File: src/rtl/bus_arbiter.sv
// Round-robin bus arbiter with per-grant watchdog.
// One owner at a time, one idle cycle between consecutive grants.
module bus_arbiter #(
    parameter int unsigned N_MASTER = 16,
    parameter int unsigned TIMEOUT  = 1024
) (
    input  logic                clk,
    input  logic                rst,
    input  logic [N_MASTER-1:0] request,
    input  logic                done,
    output logic [N_MASTER-1:0] grant,
    output logic [3:0]          grant_id,
    output logic                busy,
    output logic                timeout_err
);

    localparam int unsigned WDW = $clog2(TIMEOUT);

    typedef enum logic {
        IDLE  = 1'b0,
        OWNED = 1'b1
    } state_t;

    state_t              state_q, state_d;
    logic [N_MASTER-1:0] grant_q, grant_d;
    logic [3:0]          gid_q, gid_d;
    logic [3:0]          ptr_q, ptr_d;
    logic [WDW-1:0]      wd_q, wd_d;
    logic                terr_q, terr_d;

    logic [15:0]         req16;
    logic [15:0]         oh;
    logic                pick_vld;
    logic [3:0]          pick_id;
    logic [4:0]          sum;
    logic                rel_done;
    logic                rel_wdraw;
    logic                expire;

    assign req16 = 16'(request);

    // Rotating search starting at ptr, first set request wins.
    always_comb begin
        pick_vld = 1'b0;
        pick_id  = 4'd0;
        sum      = 5'd0;
        for (int i = 0; i < int'(N_MASTER); i++) begin
            sum = {1'b0, ptr_q} + 5'(i);
            if (sum >= 5'(N_MASTER)) begin
                sum = sum - 5'(N_MASTER);
            end
            if (!pick_vld && req16[sum[3:0]]) begin
                pick_vld = 1'b1;
                pick_id  = sum[3:0];
            end
        end
    end

    assign oh        = 16'd1 << pick_id;
    assign rel_done  = done;
    assign rel_wdraw = ~req16[gid_q];
    assign expire    = (wd_q == WDW'(TIMEOUT - 1));

    always_comb begin
        state_d = state_q;
        grant_d = grant_q;
        gid_d   = gid_q;
        ptr_d   = ptr_q;
        wd_d    = wd_q;
        terr_d  = 1'b0;
        unique case (state_q)
            IDLE: begin
                if (pick_vld) begin
                    state_d = OWNED;
                    grant_d = oh[N_MASTER-1:0];
                    gid_d   = pick_id;
                    wd_d    = '0;
                    if (pick_id == 4'(N_MASTER - 1)) begin
                        ptr_d = 4'd0;
                    end else begin
                        ptr_d = pick_id + 4'd1;
                    end
                end
            end
            OWNED: begin
                if (rel_done || rel_wdraw || expire) begin
                    state_d = IDLE;
                    grant_d = '0;
                    gid_d   = 4'd0;
                    wd_d    = '0;
                    // Watchdog only flags when nothing else released the bus.
                    terr_d  = expire && !rel_done && !rel_wdraw;
                end else begin
                    wd_d = wd_q + WDW'(1);
                end
            end
            default: begin
                state_d = IDLE;
                grant_d = '0;
                gid_d   = 4'd0;
                wd_d    = '0;
            end
        endcase
    end

    always_ff @(posedge clk) begin
        if (rst) begin
            state_q <= IDLE;
            grant_q <= '0;
            gid_q   <= 4'd0;
            ptr_q   <= 4'd0;
            wd_q    <= '0;
            terr_q  <= 1'b0;
        end else begin
            state_q <= state_d;
            grant_q <= grant_d;
            gid_q   <= gid_d;
            ptr_q   <= ptr_d;
            wd_q    <= wd_d;
            terr_q  <= terr_d;
        end
    end

    assign grant       = grant_q;
    assign grant_id    = gid_q;
    assign busy        = (state_q == OWNED);
    assign timeout_err = terr_q;

endmodule

File: config.mk
export PLATFORM = asap7
export DESIGN_NAME = bus_arbiter
export DESIGN_NICKNAME = d
export VERILOG_FILES = /design/src/rtl/bus_arbiter.sv
export SDC_FILE = /design/constraint.sdc
export NUM_CORES = 1
export LEC_CHECK = 0
export BUFFER_PORTS_ARGS = -buffer_cell BUFx2_ASAP7_75t_R
export CAP_MARGIN = 20
export CELL_PAD_IN_SITES_DETAIL_PLACEMENT = 0
export CELL_PAD_IN_SITES_GLOBAL_PLACEMENT = 1
export CORE_UTILIZATION = 52
export CORNER = WC
export CTS_BUF_LIST = BUFx8_ASAP7_75t_R
export DETAILED_ROUTE_END_ITERATION = 7
export HOLD_SLACK_MARGIN = 2.0
export PLACE_DENSITY = 0.95
export SETUP_SLACK_MARGIN = 15.0
export SYNTH_ARGS = -nofsm -noshare
export SYNTH_HDL_FRONTEND = slang
export SYNTH_SLANG_ARGS = --single-unit
File: constraint.sdc
# times in ps, capacitances in fF
create_clock -name clk -period 2160 [get_ports clk]
set_input_delay 324 -clock clk [delete_from_list [all_inputs] [get_ports clk]]
set_output_delay 324 -clock clk [all_outputs]
set_load 2 [all_outputs]
==> metrics.md, run 1 <==
| Metric | Value |
|---|---|
| Status | `finished clean` |
| Yosys synthesis warning count | `1` |
| #FFs+latches synth | `36` |
| Post-CTS Setup Inserts | `0` |
| Placeable Area | `around 120 sq um` |
| Final setup fails | `0` |
| Syn avg cell area | `roughly 0.11 sq um` |
| Distinct cells, synth | `46` |
| Crit Path Class | `reg2reg` |
| Worst Path Required | `~2200 ps` |
| Critical path's top delay family | `compound AO/OA/AOI/OAI gates` |
| Syn_nets | `approximately 560` |
| Final WL | `around 1400 um` |
| Hold Vio Cnt, Final | `0` |
| Reg clk slew, reported paths | `roughly 23 ps` |
| Synth Cell Area | `between 60 and 70 sq um` |
| Top FF cell, synth | `DFFHQNx1` |
| H-tree depth | `2` |
| Least-Margin Pin Slew | `approximately 220 ps` |
| Max-cap viol count | `0` |
| Routability cong. | `around 0.66` |
| M2 usage | `0.227` |
| Peak supply drop | `0.00195 V` |
| Wirelength per Cell | `2.21 um` |
| # DRC | `0` |
| Fin nets | `between 500 and 600` |
| Post-CTS resize count | `0` |
| Slowest cell on crit path | `DFFHQNx3` |
| Vias per Instance | `between 8 and 9` |
| First-pass GRT wire length | `2260 um` |
| Area delta synth->final | `5.55%` |
| Dominant cell type by area after synthesis | `DFFHQNx1` |
| Hold_ws | `77.7 ps` |
| Antenna cell count | `0` |
| Pre-CTS WS | `between 1000 and 1500 ps` |
| Crit Path Max Fanout | `36` |
| Die Wd | `approximately 13 um` |
| Max Fclk | `987 MHz` |
| Initial drt markers | `between 200 and 250` |
| Largest net degree at the start of global routing | `37` |
| Die H | `13.0 um` |
| CTS Buf Count | `5` |
| Max Slew Vio Count | `0` |
| Fin util | `0.560` |
| Max Root-Sink Buffers | `2` |
| # port buffers | `40` |
| M3 Use GR | `0.217` |
| Post-detail-place hpwl | `1170 um` |
| Area contributors post-synth | `DFFHQNx1 17%, NAND2x1 8.0%, OA211x2 7.6%` |
| Io pins | `a little over 40` |
| Cells along the critical path | `BUFx2, OA21x2, XNOR2x1, AND2x2, AO22x2, AOI211x1, AND4x1, AO31x2, NAND2x1, BUFx2, OAI22x1` |
| Fin crit share | `0.469` |
| Clock Skew | `roughly 3.5 ps` |
| CTS root buffer | `BUFx8` |
| Row cnt | `40` |
| Count leader, synth | `NAND2x1` |
| Starting Density | `0.531` |
| Crit path top cell by count | `BUFx2` |
| Fillcell total | `about 620` |
| GR Layer Usage M4 | `0.0182` |
| DIE AREA | `168 sq um` |
| Clock Sinks | `36` |
| Leak | `~0.74 uW` |
| Fraction of registers with async set/reset | `0` |
| Routed via count | `5257` |
| Routed Antenna Nets | `0` |
| Worst setup margin | `between 1000 and 1500 ps` |
| Slowest Stage Delay on Critical Path | `between 150 and 200 ps` |
| Startpoint Class | `flop` |
| Sequential area share after synthesis | `0.168` |
| Sum Neg Setup Slack | `0 ps` |
| Top cells by count, synth | `57 x NAND2x1, 50 x INVx1, 41 x OA211x2, 41 x OR3x1, 36 x DFFHQNx1` |
| Buf/Inv on CP | `2` |
| CP Data Arrival Time | `~1100 ps` |
| Mapped Cells | `approximately 550` |
| TritonCTS clock tree | `done` |
| GRT Resource Usage Total | `0.102` |
| Layout cell share with drive strength beyond 1 | `0.337` |
| Clk Latency, worst-skew pair | `around 67 ps` |
| Most Used Layer, Global Route | `M2` |
| Top-area cell type share of the netlist area | `0.168` |
| CTS Hold Buffers Added | `0` |
| Vias in the first global route | `between 4000 and 5000` |
| CP Capture Type | `flop` |
| Relative slew margins | `0.327` |
| Tmin final | `1013 ps` |
| Gr ovfl total | `0` |
| RSZ-0062 raised after global routing | `no` |
| Detailed Routing Iterations Pass 1 | `4` |
| PD cells | `between 3000 and 4000 nW/um^2` |
| Min-Delay Path Class | `reg2reg` |
-- area by class of cell --
class                      count  area, sq um  area share
inverter                      50         2.19      0.0331
multi-input combinational    427         46.6       0.706
clock inverter                 3        0.175     0.00265
tap                           80         2.33      0.0353
timing repair buffer          45         3.28      0.0497
clock buffer                   5        0.875      0.0133
sequential                    36         10.5       0.160
-- per-stage QoR --
step	total power [uW]	cell area, sq um	cells
6_report	218	66.0	646
5_1_grt	226	66.0	646
4_1_cts	216	66.0	646
3_5_place_dp	204	65.0	638
3_3_place_gp	202	65.0	638
2_1_floorplan	190	62.5	545
-- final timing paths --
| check | slack [ps] | endpoint | cells past startpoint | from |
|---|---|---|---|---|
| max reg2reg | 1147 | grant[7] | 11 | ptr_q[1] |
| min | 78 | grant[5] | 1 | grant[5] |
| min reg2reg | 78 | grant[5] | 1 | grant[5] |
| max | 1147 | grant[7] | 11 | ptr_q[1] |
-- metal layers --
metal  routed length [um]  share of wire
M7                      0              0
M6                      0              0
M5                     60          0.042
M4                    141          0.099
M3                    744           0.52
M2                    483           0.34
-- registers in the layout, indices dropped and copies added, names as in the netlist --
name         count
grant           16
wd_q            10
busy             1
grant_id         4
timeout_err      1
ptr_q            4
-- layout by cell type (no fill, tap or decap), types with 3 or more instances in the layout --
master and n:
AND2x2 31, AND3x1 19, AND4x1 15, AO21x1 29, AO221x1 7, AO22x1 4, AO32x1 6, AOI211x1 12
AOI21x1 9, AOI22x1 4, BUFx2 45, BUFx8 5, DFFHQNx1 34, INVx1 51, NAND2x1 57, NAND3x1 3
NOR2x1 30, NOR3x1 11, OA211x2 41, OA21x2 22, OA33x2 6, OAI21x1 11, OAI22x1 17, OR2x2 14
OR3x1 41, OR4x1 8, OR5x1 3, XNOR2x2 8
-- report_power, final --
group	switching [uW]	internal, uW	leakage [uW]
clock	5.34	6.46	0.0186
combinational	101	78.8	0.623
sequential	4.77	21.1	0.0946
-- cell families (layout without fill, tap and decap cells) --
kind of cell	Yosys count	in the layout	share of synthesized area
xor gates and xnor gates	11	11	0.0287
buffers and inverters	82	103	0.0867
DFF	36	36	0.168
and+or+nand+nor	239	239	0.367
AOI/OAI and AO/OA	177	177	0.350
Note: power is estimated with default switching activity, not from simulation.
==> run 2: changes to the inputs <==
CORE_UTILIZATION = 48   (was 52)
PLACE_DENSITY = 0.92   (was 0.95)
clock period = 1030 ps   (was 2160 ps; I/O delays follow)
==> run 2 against run 1 <==
Net effect:
- via count is 1.5% higher
- flip-flop and latch count stayed put
- sequential share of layout area is 0.098 points lower
- global-route usage is 0.22 points lower
- utilization is 3.1 points lower
- hold slack hardly changed
- worst setup slack worse by 1100 ps
- clock skew is 0.37 ps higher
- non-clock buffer count is 1 higher
- largest power group unchanged
==> metrics.md, run 2 (synthesized netlist as in run 1, its figures left out) <==
| Metric | Value |
|---|---|
| CP startpoint | `ptr_q[0]` |
| Peak supply drop | `0.00217 V (+11%)` |
| Pre-CTS WS | `115 ps (-1049 ps)` |
| Starting Density | `0.498 (-0.0327)` |
| Io pins | `41 (unchanged)` |
| Commonest non-fill, non-tap cells in the layout | `57 x NAND2x1, 51 x INVx1, 44 x BUFx2` |
| Post-CTS resize count | `0 (unchanged)` |
| Placeable Area | `126 sq um (+6.6%)` |
| Relative slew margins | `0.304 (-0.0230)` |
| Layout cell share with drive strength beyond 1 | `0.339 (+0.00117)` |
| Startpoint Class | `flop` |
| CP Capture Type | `flop` |
| Levels on crit path | `11 (unchanged)` |
| # port buffers | `40 (unchanged)` |
| Critical path's top delay family | `compound AO/OA/AOI/OAI gates` |
| Min-Delay Path Class | `reg2reg` |
| CTS Hold Buffers Added | `0 (unchanged)` |
| Final setup fails | `0 (unchanged)` |
| Detailed Routing Iterations Pass 1 | `4 (unchanged)` |
| Slowest Stage Delay on Critical Path | `133 ps (-46 ps)` |
| Setup crit end | `ptr_q[1]` |
| Worst setup margin | `93.2 ps (-1054 ps)` |
| Most common cell after layout, fill and taps aside | `NAND2x1` |
| Post-CTS Setup Inserts | `0 (unchanged)` |
| Slowest cell on crit path | `DFFHQNx1` |
| Vias in the first global route | `4736 (+1.2%)` |
| Fin util | `0.529 (-0.0312)` |
| Final WL | `1500 um (+4.9%)` |
| Sum Neg Setup Slack | `0 ps (unchanged)` |
| Wirelength per Cell | `2.31 um (+4.4%)` |
| Origin of the critical flop-to-flop path | `ptr_q[0]` |
| Crit Path Max Fanout | `21 (-42%)` |
| Max Root-Sink Buffers | `2 (unchanged)` |
| CTS Buf Count | `5 (unchanged)` |
| Worst Path Required | `1077 ps (-1125 ps)` |
| Hold Vio Cnt, Final | `0 (unchanged)` |
| Reg clk slew, reported paths | `24 ps (about the same)` |
| Initial drt markers | `124 (-40%)` |
| H-tree depth | `2 (unchanged)` |
| Antenna cell count | `0 (unchanged)` |
| Crit Path Class | `reg2reg` |
| RSZ-0062 raised after global routing | `no` |
| Vias per Instance | `8.22 (+1.1%)` |
| Die Wd | `13.4 um (+3.4%)` |
| Crit path top cell by count | `OA211x2` |
| Cells along the critical path | `INVx1, OA211x2, OR3x1, AO21x1, AND4x1, AND5x1, OA211x2, OR5x1, OAI22x1, XNOR2x2, AOI21x1` |
| First-pass GRT wire length | `2340 um (+3.7%)` |
| R2R cell count | `11 (unchanged)` |
| Max reg flops | `16 (unchanged)` |
| CP Data Arrival Time | `984 ps (-71 ps)` |
| Least-Margin Pin Slew | `223 ps (+7.35 ps)` |
| Reg2Reg Capture Point | `ptr_q[1]` |
| Area of the multi-input gates | `46.6 sq um (unchanged)` |
| Gr ovfl total | `0 (unchanged)` |
| Die H | `13.4 um (+3.4%)` |
| Cell area after layout | `66.4 sq um (+0.62%)` |
| PD cells | `6950 nW/um^2 (+110%)` |
| Fin crit share | `0.910 (+0.441)` |
| Area delta synth->final | `6.20%` |
| Buf/Inv on CP | `1 (-1)` |
| Row cnt | `41 (+2.5%)` |
| # DRC | `0 (unchanged)` |
| DIE AREA | `180 sq um (+7.0%)` |
| Clk Latency, worst-skew pair | `67 ps (about the same)` |
| Max Slew Vio Count | `0 (unchanged)` |
| FF/Latch Area | `10.5 sq um (unchanged)` |
| Reg2Reg Setup Slack | `93 ps (-1054 ps)` |
| Fillcell total | `651 (+4.7%)` |
| Tmin final | `937 ps (-76.0 ps)` |
| Status | `finished clean` |
| Post-detail-place hpwl | `1230 um (+5.4%)` |
| CTS root buffer | `BUFx8` |
| TritonCTS clock tree | `done` |
| Fin nets | `585 (+0.17%)` |
| Clock Skew | `3.82 ps (+0.368 ps)` |
| Placed cell area | `65.2 sq um (+0.43%)` |
| Routed via count | `5338 (+1.5%)` |
| Routed Antenna Nets | `0 (unchanged)` |
| Final Power | `462 uW (+110%)` |
| Max-cap viol count | `0 (unchanged)` |
| Largest net degree at the start of global routing | `38 (+2.7%)` |
| Clock Sinks | `36 (unchanged)` |
| Routability cong. | `0.664 (+1.2%)` |
| GRT Resource Usage Total | `0.0998 (-0.00219)` |
| Leak | `0.744 uW (+1.1%)` |
| Max Fclk | `1070 MHz (+8.1%)` |
## run 2: power breakdown
| group | leakage (uW) | internal (uW) | switching (uW) | total [uW] |
|---|---|---|---|---|
| logic | 0.628 | 166 | 214 | 381 |
| clock network | 0.0216 | 16.0 | 11.1 | 27.1 |
| registers | 0.0946 | 44.2 | 9.16 | 53.4 |
## run 2: layer usage
| layer | routed length [um] | global-route usage | share of wire | vias to the layer above |
|---|---|---|---|---|
| M2 | 541 | 0.230 | 0.36 | 2879 |
| M4 | 142 | 0.0132 | 0.095 | 48 |
| M1 | - | - | - | 2043 |
| M7 | 0 | 0 | 0 | - |
| M5 | 48 | 0.0240 | 0.032 | 0 |
| M6 | 0 | 0 | 0 | 0 |
| M3 | 767 | 0.214 | 0.51 | 368 |
## run 2: worst min path at each step
stage | from | to | slack [ps] | cells after the start
global placement | wd_q[9] | wd_q[9] | 77 | 1
detailed placement | grant[7] | grant[7] | 78 | 1
global route | grant[7] | grant[7] | 80 | 1
floorplan | wd_q[9] | wd_q[9] | 75 | 1
CTS | wd_q[9] | wd_q[9] | 79 | 1
finish | grant[3] | grant[3] | 78 | 1
## run 2: layout make-up
class,count,area share
repair buffers,46,0.0527
inverters,50,0.0329
well taps,82,0.0360
clock inverters,2,0.00198
flip-flops and latches,36,0.159
clock buffers,6,0.0158
multi-input cells,427,0.702
## run 2: metrics by stage
stage          hold slack, ps  std cells
2_1_floorplan            74.7        545
3_3_place_gp             77.4        641
3_5_place_dp             78.3        641
4_1_cts                  78.5        649
5_1_grt                  79.6        649
6_report                 77.8        649
==> run 3: changes to the inputs <==
GPL_TIMING_DRIVEN = 0   (was default)
RECOVER_POWER = 25   (was default)
==> run 3 against run 2 <==
Net effect:
- sequential power is 8.1% lower
- fmax increased by 8.2%
- critical path depth increased by 1
- power is 3.6% higher
- utilization grew 2.0 points
- sequential share of layout area down 0.63 points
- clock power shrank 7%
- register-to-register slack gained 71 ps
==> metrics.md, run 3 (synthesized netlist as in run 1, its figures left out) <==
| Metric | Value |
|---|---|
| Status | `finished clean` |
| Relative slew margins | `0.533 (+0.230)` |
| Clock Sinks | `36 (unchanged)` |
| Final setup fails | `0 (unchanged)` |
| Least-Margin Pin Slew | `149 ps (-73.5 ps)` |
| Crit Path Class | `reg2reg` |
| Commonest non-fill, non-tap cells in the layout | `57 x NAND2x1, 55 x BUFx2, 50 x INVx1` |
| Initial drt markers | `103 (-17%)` |
| Wirelength per Cell | `2.30 um (-0.31%)` |
| Routed via count | `5436 (+1.8%)` |
| Critical path's top delay family | `compound AO/OA/AOI/OAI gates` |
| Slowest Stage Delay on Critical Path | `122 ps (-11 ps)` |
| M4 routed WL | `152 um (+7.0%)` |
| Worst Path Required | `1095 ps (+18 ps)` |
| Antenna cell count | `0 (unchanged)` |
| CTS Hold Buffers Added | `0 (unchanged)` |
| Leak | `0.798 uW (+7.3%)` |
| Die H | `13.4 um (unchanged)` |
| Tmin final | `865 ps (-71.4 ps)` |
| Wire length on M2 | `553 um (+2.2%)` |
| Post-CTS resize count | `0 (unchanged)` |
| DIE AREA | `180 sq um (unchanged)` |
| Max Root-Sink Buffers | `2 (unchanged)` |
| CP Data Arrival Time | `930 ps (-53 ps)` |
| Sum Neg Setup Slack | `0 ps (unchanged)` |
| Fin nets | `610 (+4.3%)` |
| Starting Density | `0.498 (unchanged)` |
| Gr ovfl total | `0 (unchanged)` |
| Post-detail-place hpwl | `1290 um (+4.3%)` |
| H-tree depth | `2 (unchanged)` |
| PD cells | `6950 nW/um^2 (about the same)` |
| Routed Antenna Nets | `0 (unchanged)` |
| Fin crit share | `0.840 (-0.0693)` |
| Buf/Inv on CP | `3 (+2)` |
| Placeable Area | `126 sq um (unchanged)` |
| Max Fclk | `1160 MHz (+8.2%)` |
| Min-Delay Path Class | `reg2reg` |
| Reg clk slew, reported paths | `23 ps (about the same)` |
| Worst setup margin | `165 ps (+71.4 ps)` |
| Fillcell total | `652 (+0.15%)` |
| Vias in the first global route | `4891 (+3.3%)` |
| First-pass GRT wire length | `2380 um (+1.5%)` |
| Crit Path Max Fanout | `10 (-52%)` |
| Layout cell share with drive strength beyond 1 | `0.365 (+0.0262)` |
| Startpoint Class | `flop` |
| Post-CTS Setup Inserts | `0 (unchanged)` |
| Pre-CTS WS | `174 ps (+58.4 ps)` |
| Io pins | `41 (unchanged)` |
| Clk Latency, worst-skew pair | `67 ps (about the same)` |
| TritonCTS clock tree | `done` |
| CTS root buffer | `BUFx8` |
| Final Power | `478 uW (+3.6%)` |
| Max Slew Vio Count | `0 (unchanged)` |
| RSZ-0062 raised after global routing | `no` |
| Highest metal used | `M5` |
| Area delta synth->final | `10.1%` |
| Vias per Instance | `8.07 (-1.9%)` |
| Peak supply drop | `0.00210 V (-3.3%)` |
| Max-cap viol count | `0 (unchanged)` |
| Clock Skew | `3.47 ps (-0.358 ps)` |
| Die Wd | `13.4 um (unchanged)` |
| Max reg flops | `16 (unchanged)` |
| CTS Buf Count | `5 (unchanged)` |
| Final WL | `1550 um (+3.5%)` |
| Cells along the critical path | `INVx1, BUFx2, AND3x1, AO22x1, AOI211x1, AND5x1, OA211x2, OR5x1, OA22x2, AO21x1, AO32x1, BUFx3` |
| CP Capture Type | `flop` |
| Row cnt | `41 (unchanged)` |
| DR WL M3 | `808 um (+5.3%)` |
| # DRC | `0 (unchanged)` |
| Hold Vio Cnt, Final | `0 (unchanged)` |
| # port buffers | `39 (-2.5%)` |
| Detailed Routing Iterations Pass 1 | `4 (unchanged)` |
| Routability cong. | `0.636 (-4.2%)` |
| Largest net degree at the start of global routing | `13 (-66%)` |
| GRT Resource Usage Total | `0.103 (+0.00282)` |
| Slowest cell on crit path | `DFFHQNx1` |
| Most common cell after layout, fill and taps aside | `NAND2x1` |
## run 3: layout make-up
type                            instances  area [sq um]  share of cell area
Multi-Input combinational cell        427          46.6               0.677
Sequential cell                        36          10.5               0.152
Buffer                                 32          3.24              0.0470
Timing Repair Buffer                   39          2.84              0.0413
Tap cell                               82          2.39              0.0347
Inverter                               50          2.19              0.0318
Clock buffer                            5         0.875              0.0127
Clock inverter                          3         0.219             0.00318
## run 3: final timing paths
path,cells after the start,slack [ps],start,to
max,12,165,ptr_q[3],ptr_q[2]
min,1,77,grant[6],grant[6]
max reg2reg,12,165,ptr_q[3],ptr_q[2]
min reg2reg,1,77,grant[6],grant[6]
## run 3: routing by layer
layer	vias to the layer above	GRT usage
M1	2092	-
M2	2890	0.227
M3	412	0.229
M4	42	0.0156
M5	0	0.0212
M6	0	0
M7	-	0
## run 3: power breakdown
group          switching, uW  internal [uW]
clock network           11.5           13.8
registers               5.16           43.9
logic                    224            180
## run 3: worst register-to-register path, delay by kind of cell, from the launching register on
family	cells	stage delay (ps)
flops	1	122
buf+inv	3	186
compound gates	6	339
simple gates	3	215
## run 3: through the flow
step / hold slack (ps) / std cells / area (sq um) / utilization
after global placement: 77.6 / 666 / 67.8 / 0.540
after CTS: 78.2 / 674 / 68.9 / 0.549
after floorplan: 74.7 / 545 / 62.5 / -
after detailed placement: 77.9 / 666 / 67.8 / 0.540
final: 77.2 / 674 / 68.9 / 0.549
after global routing: 80.0 / 674 / 68.9 / 0.549
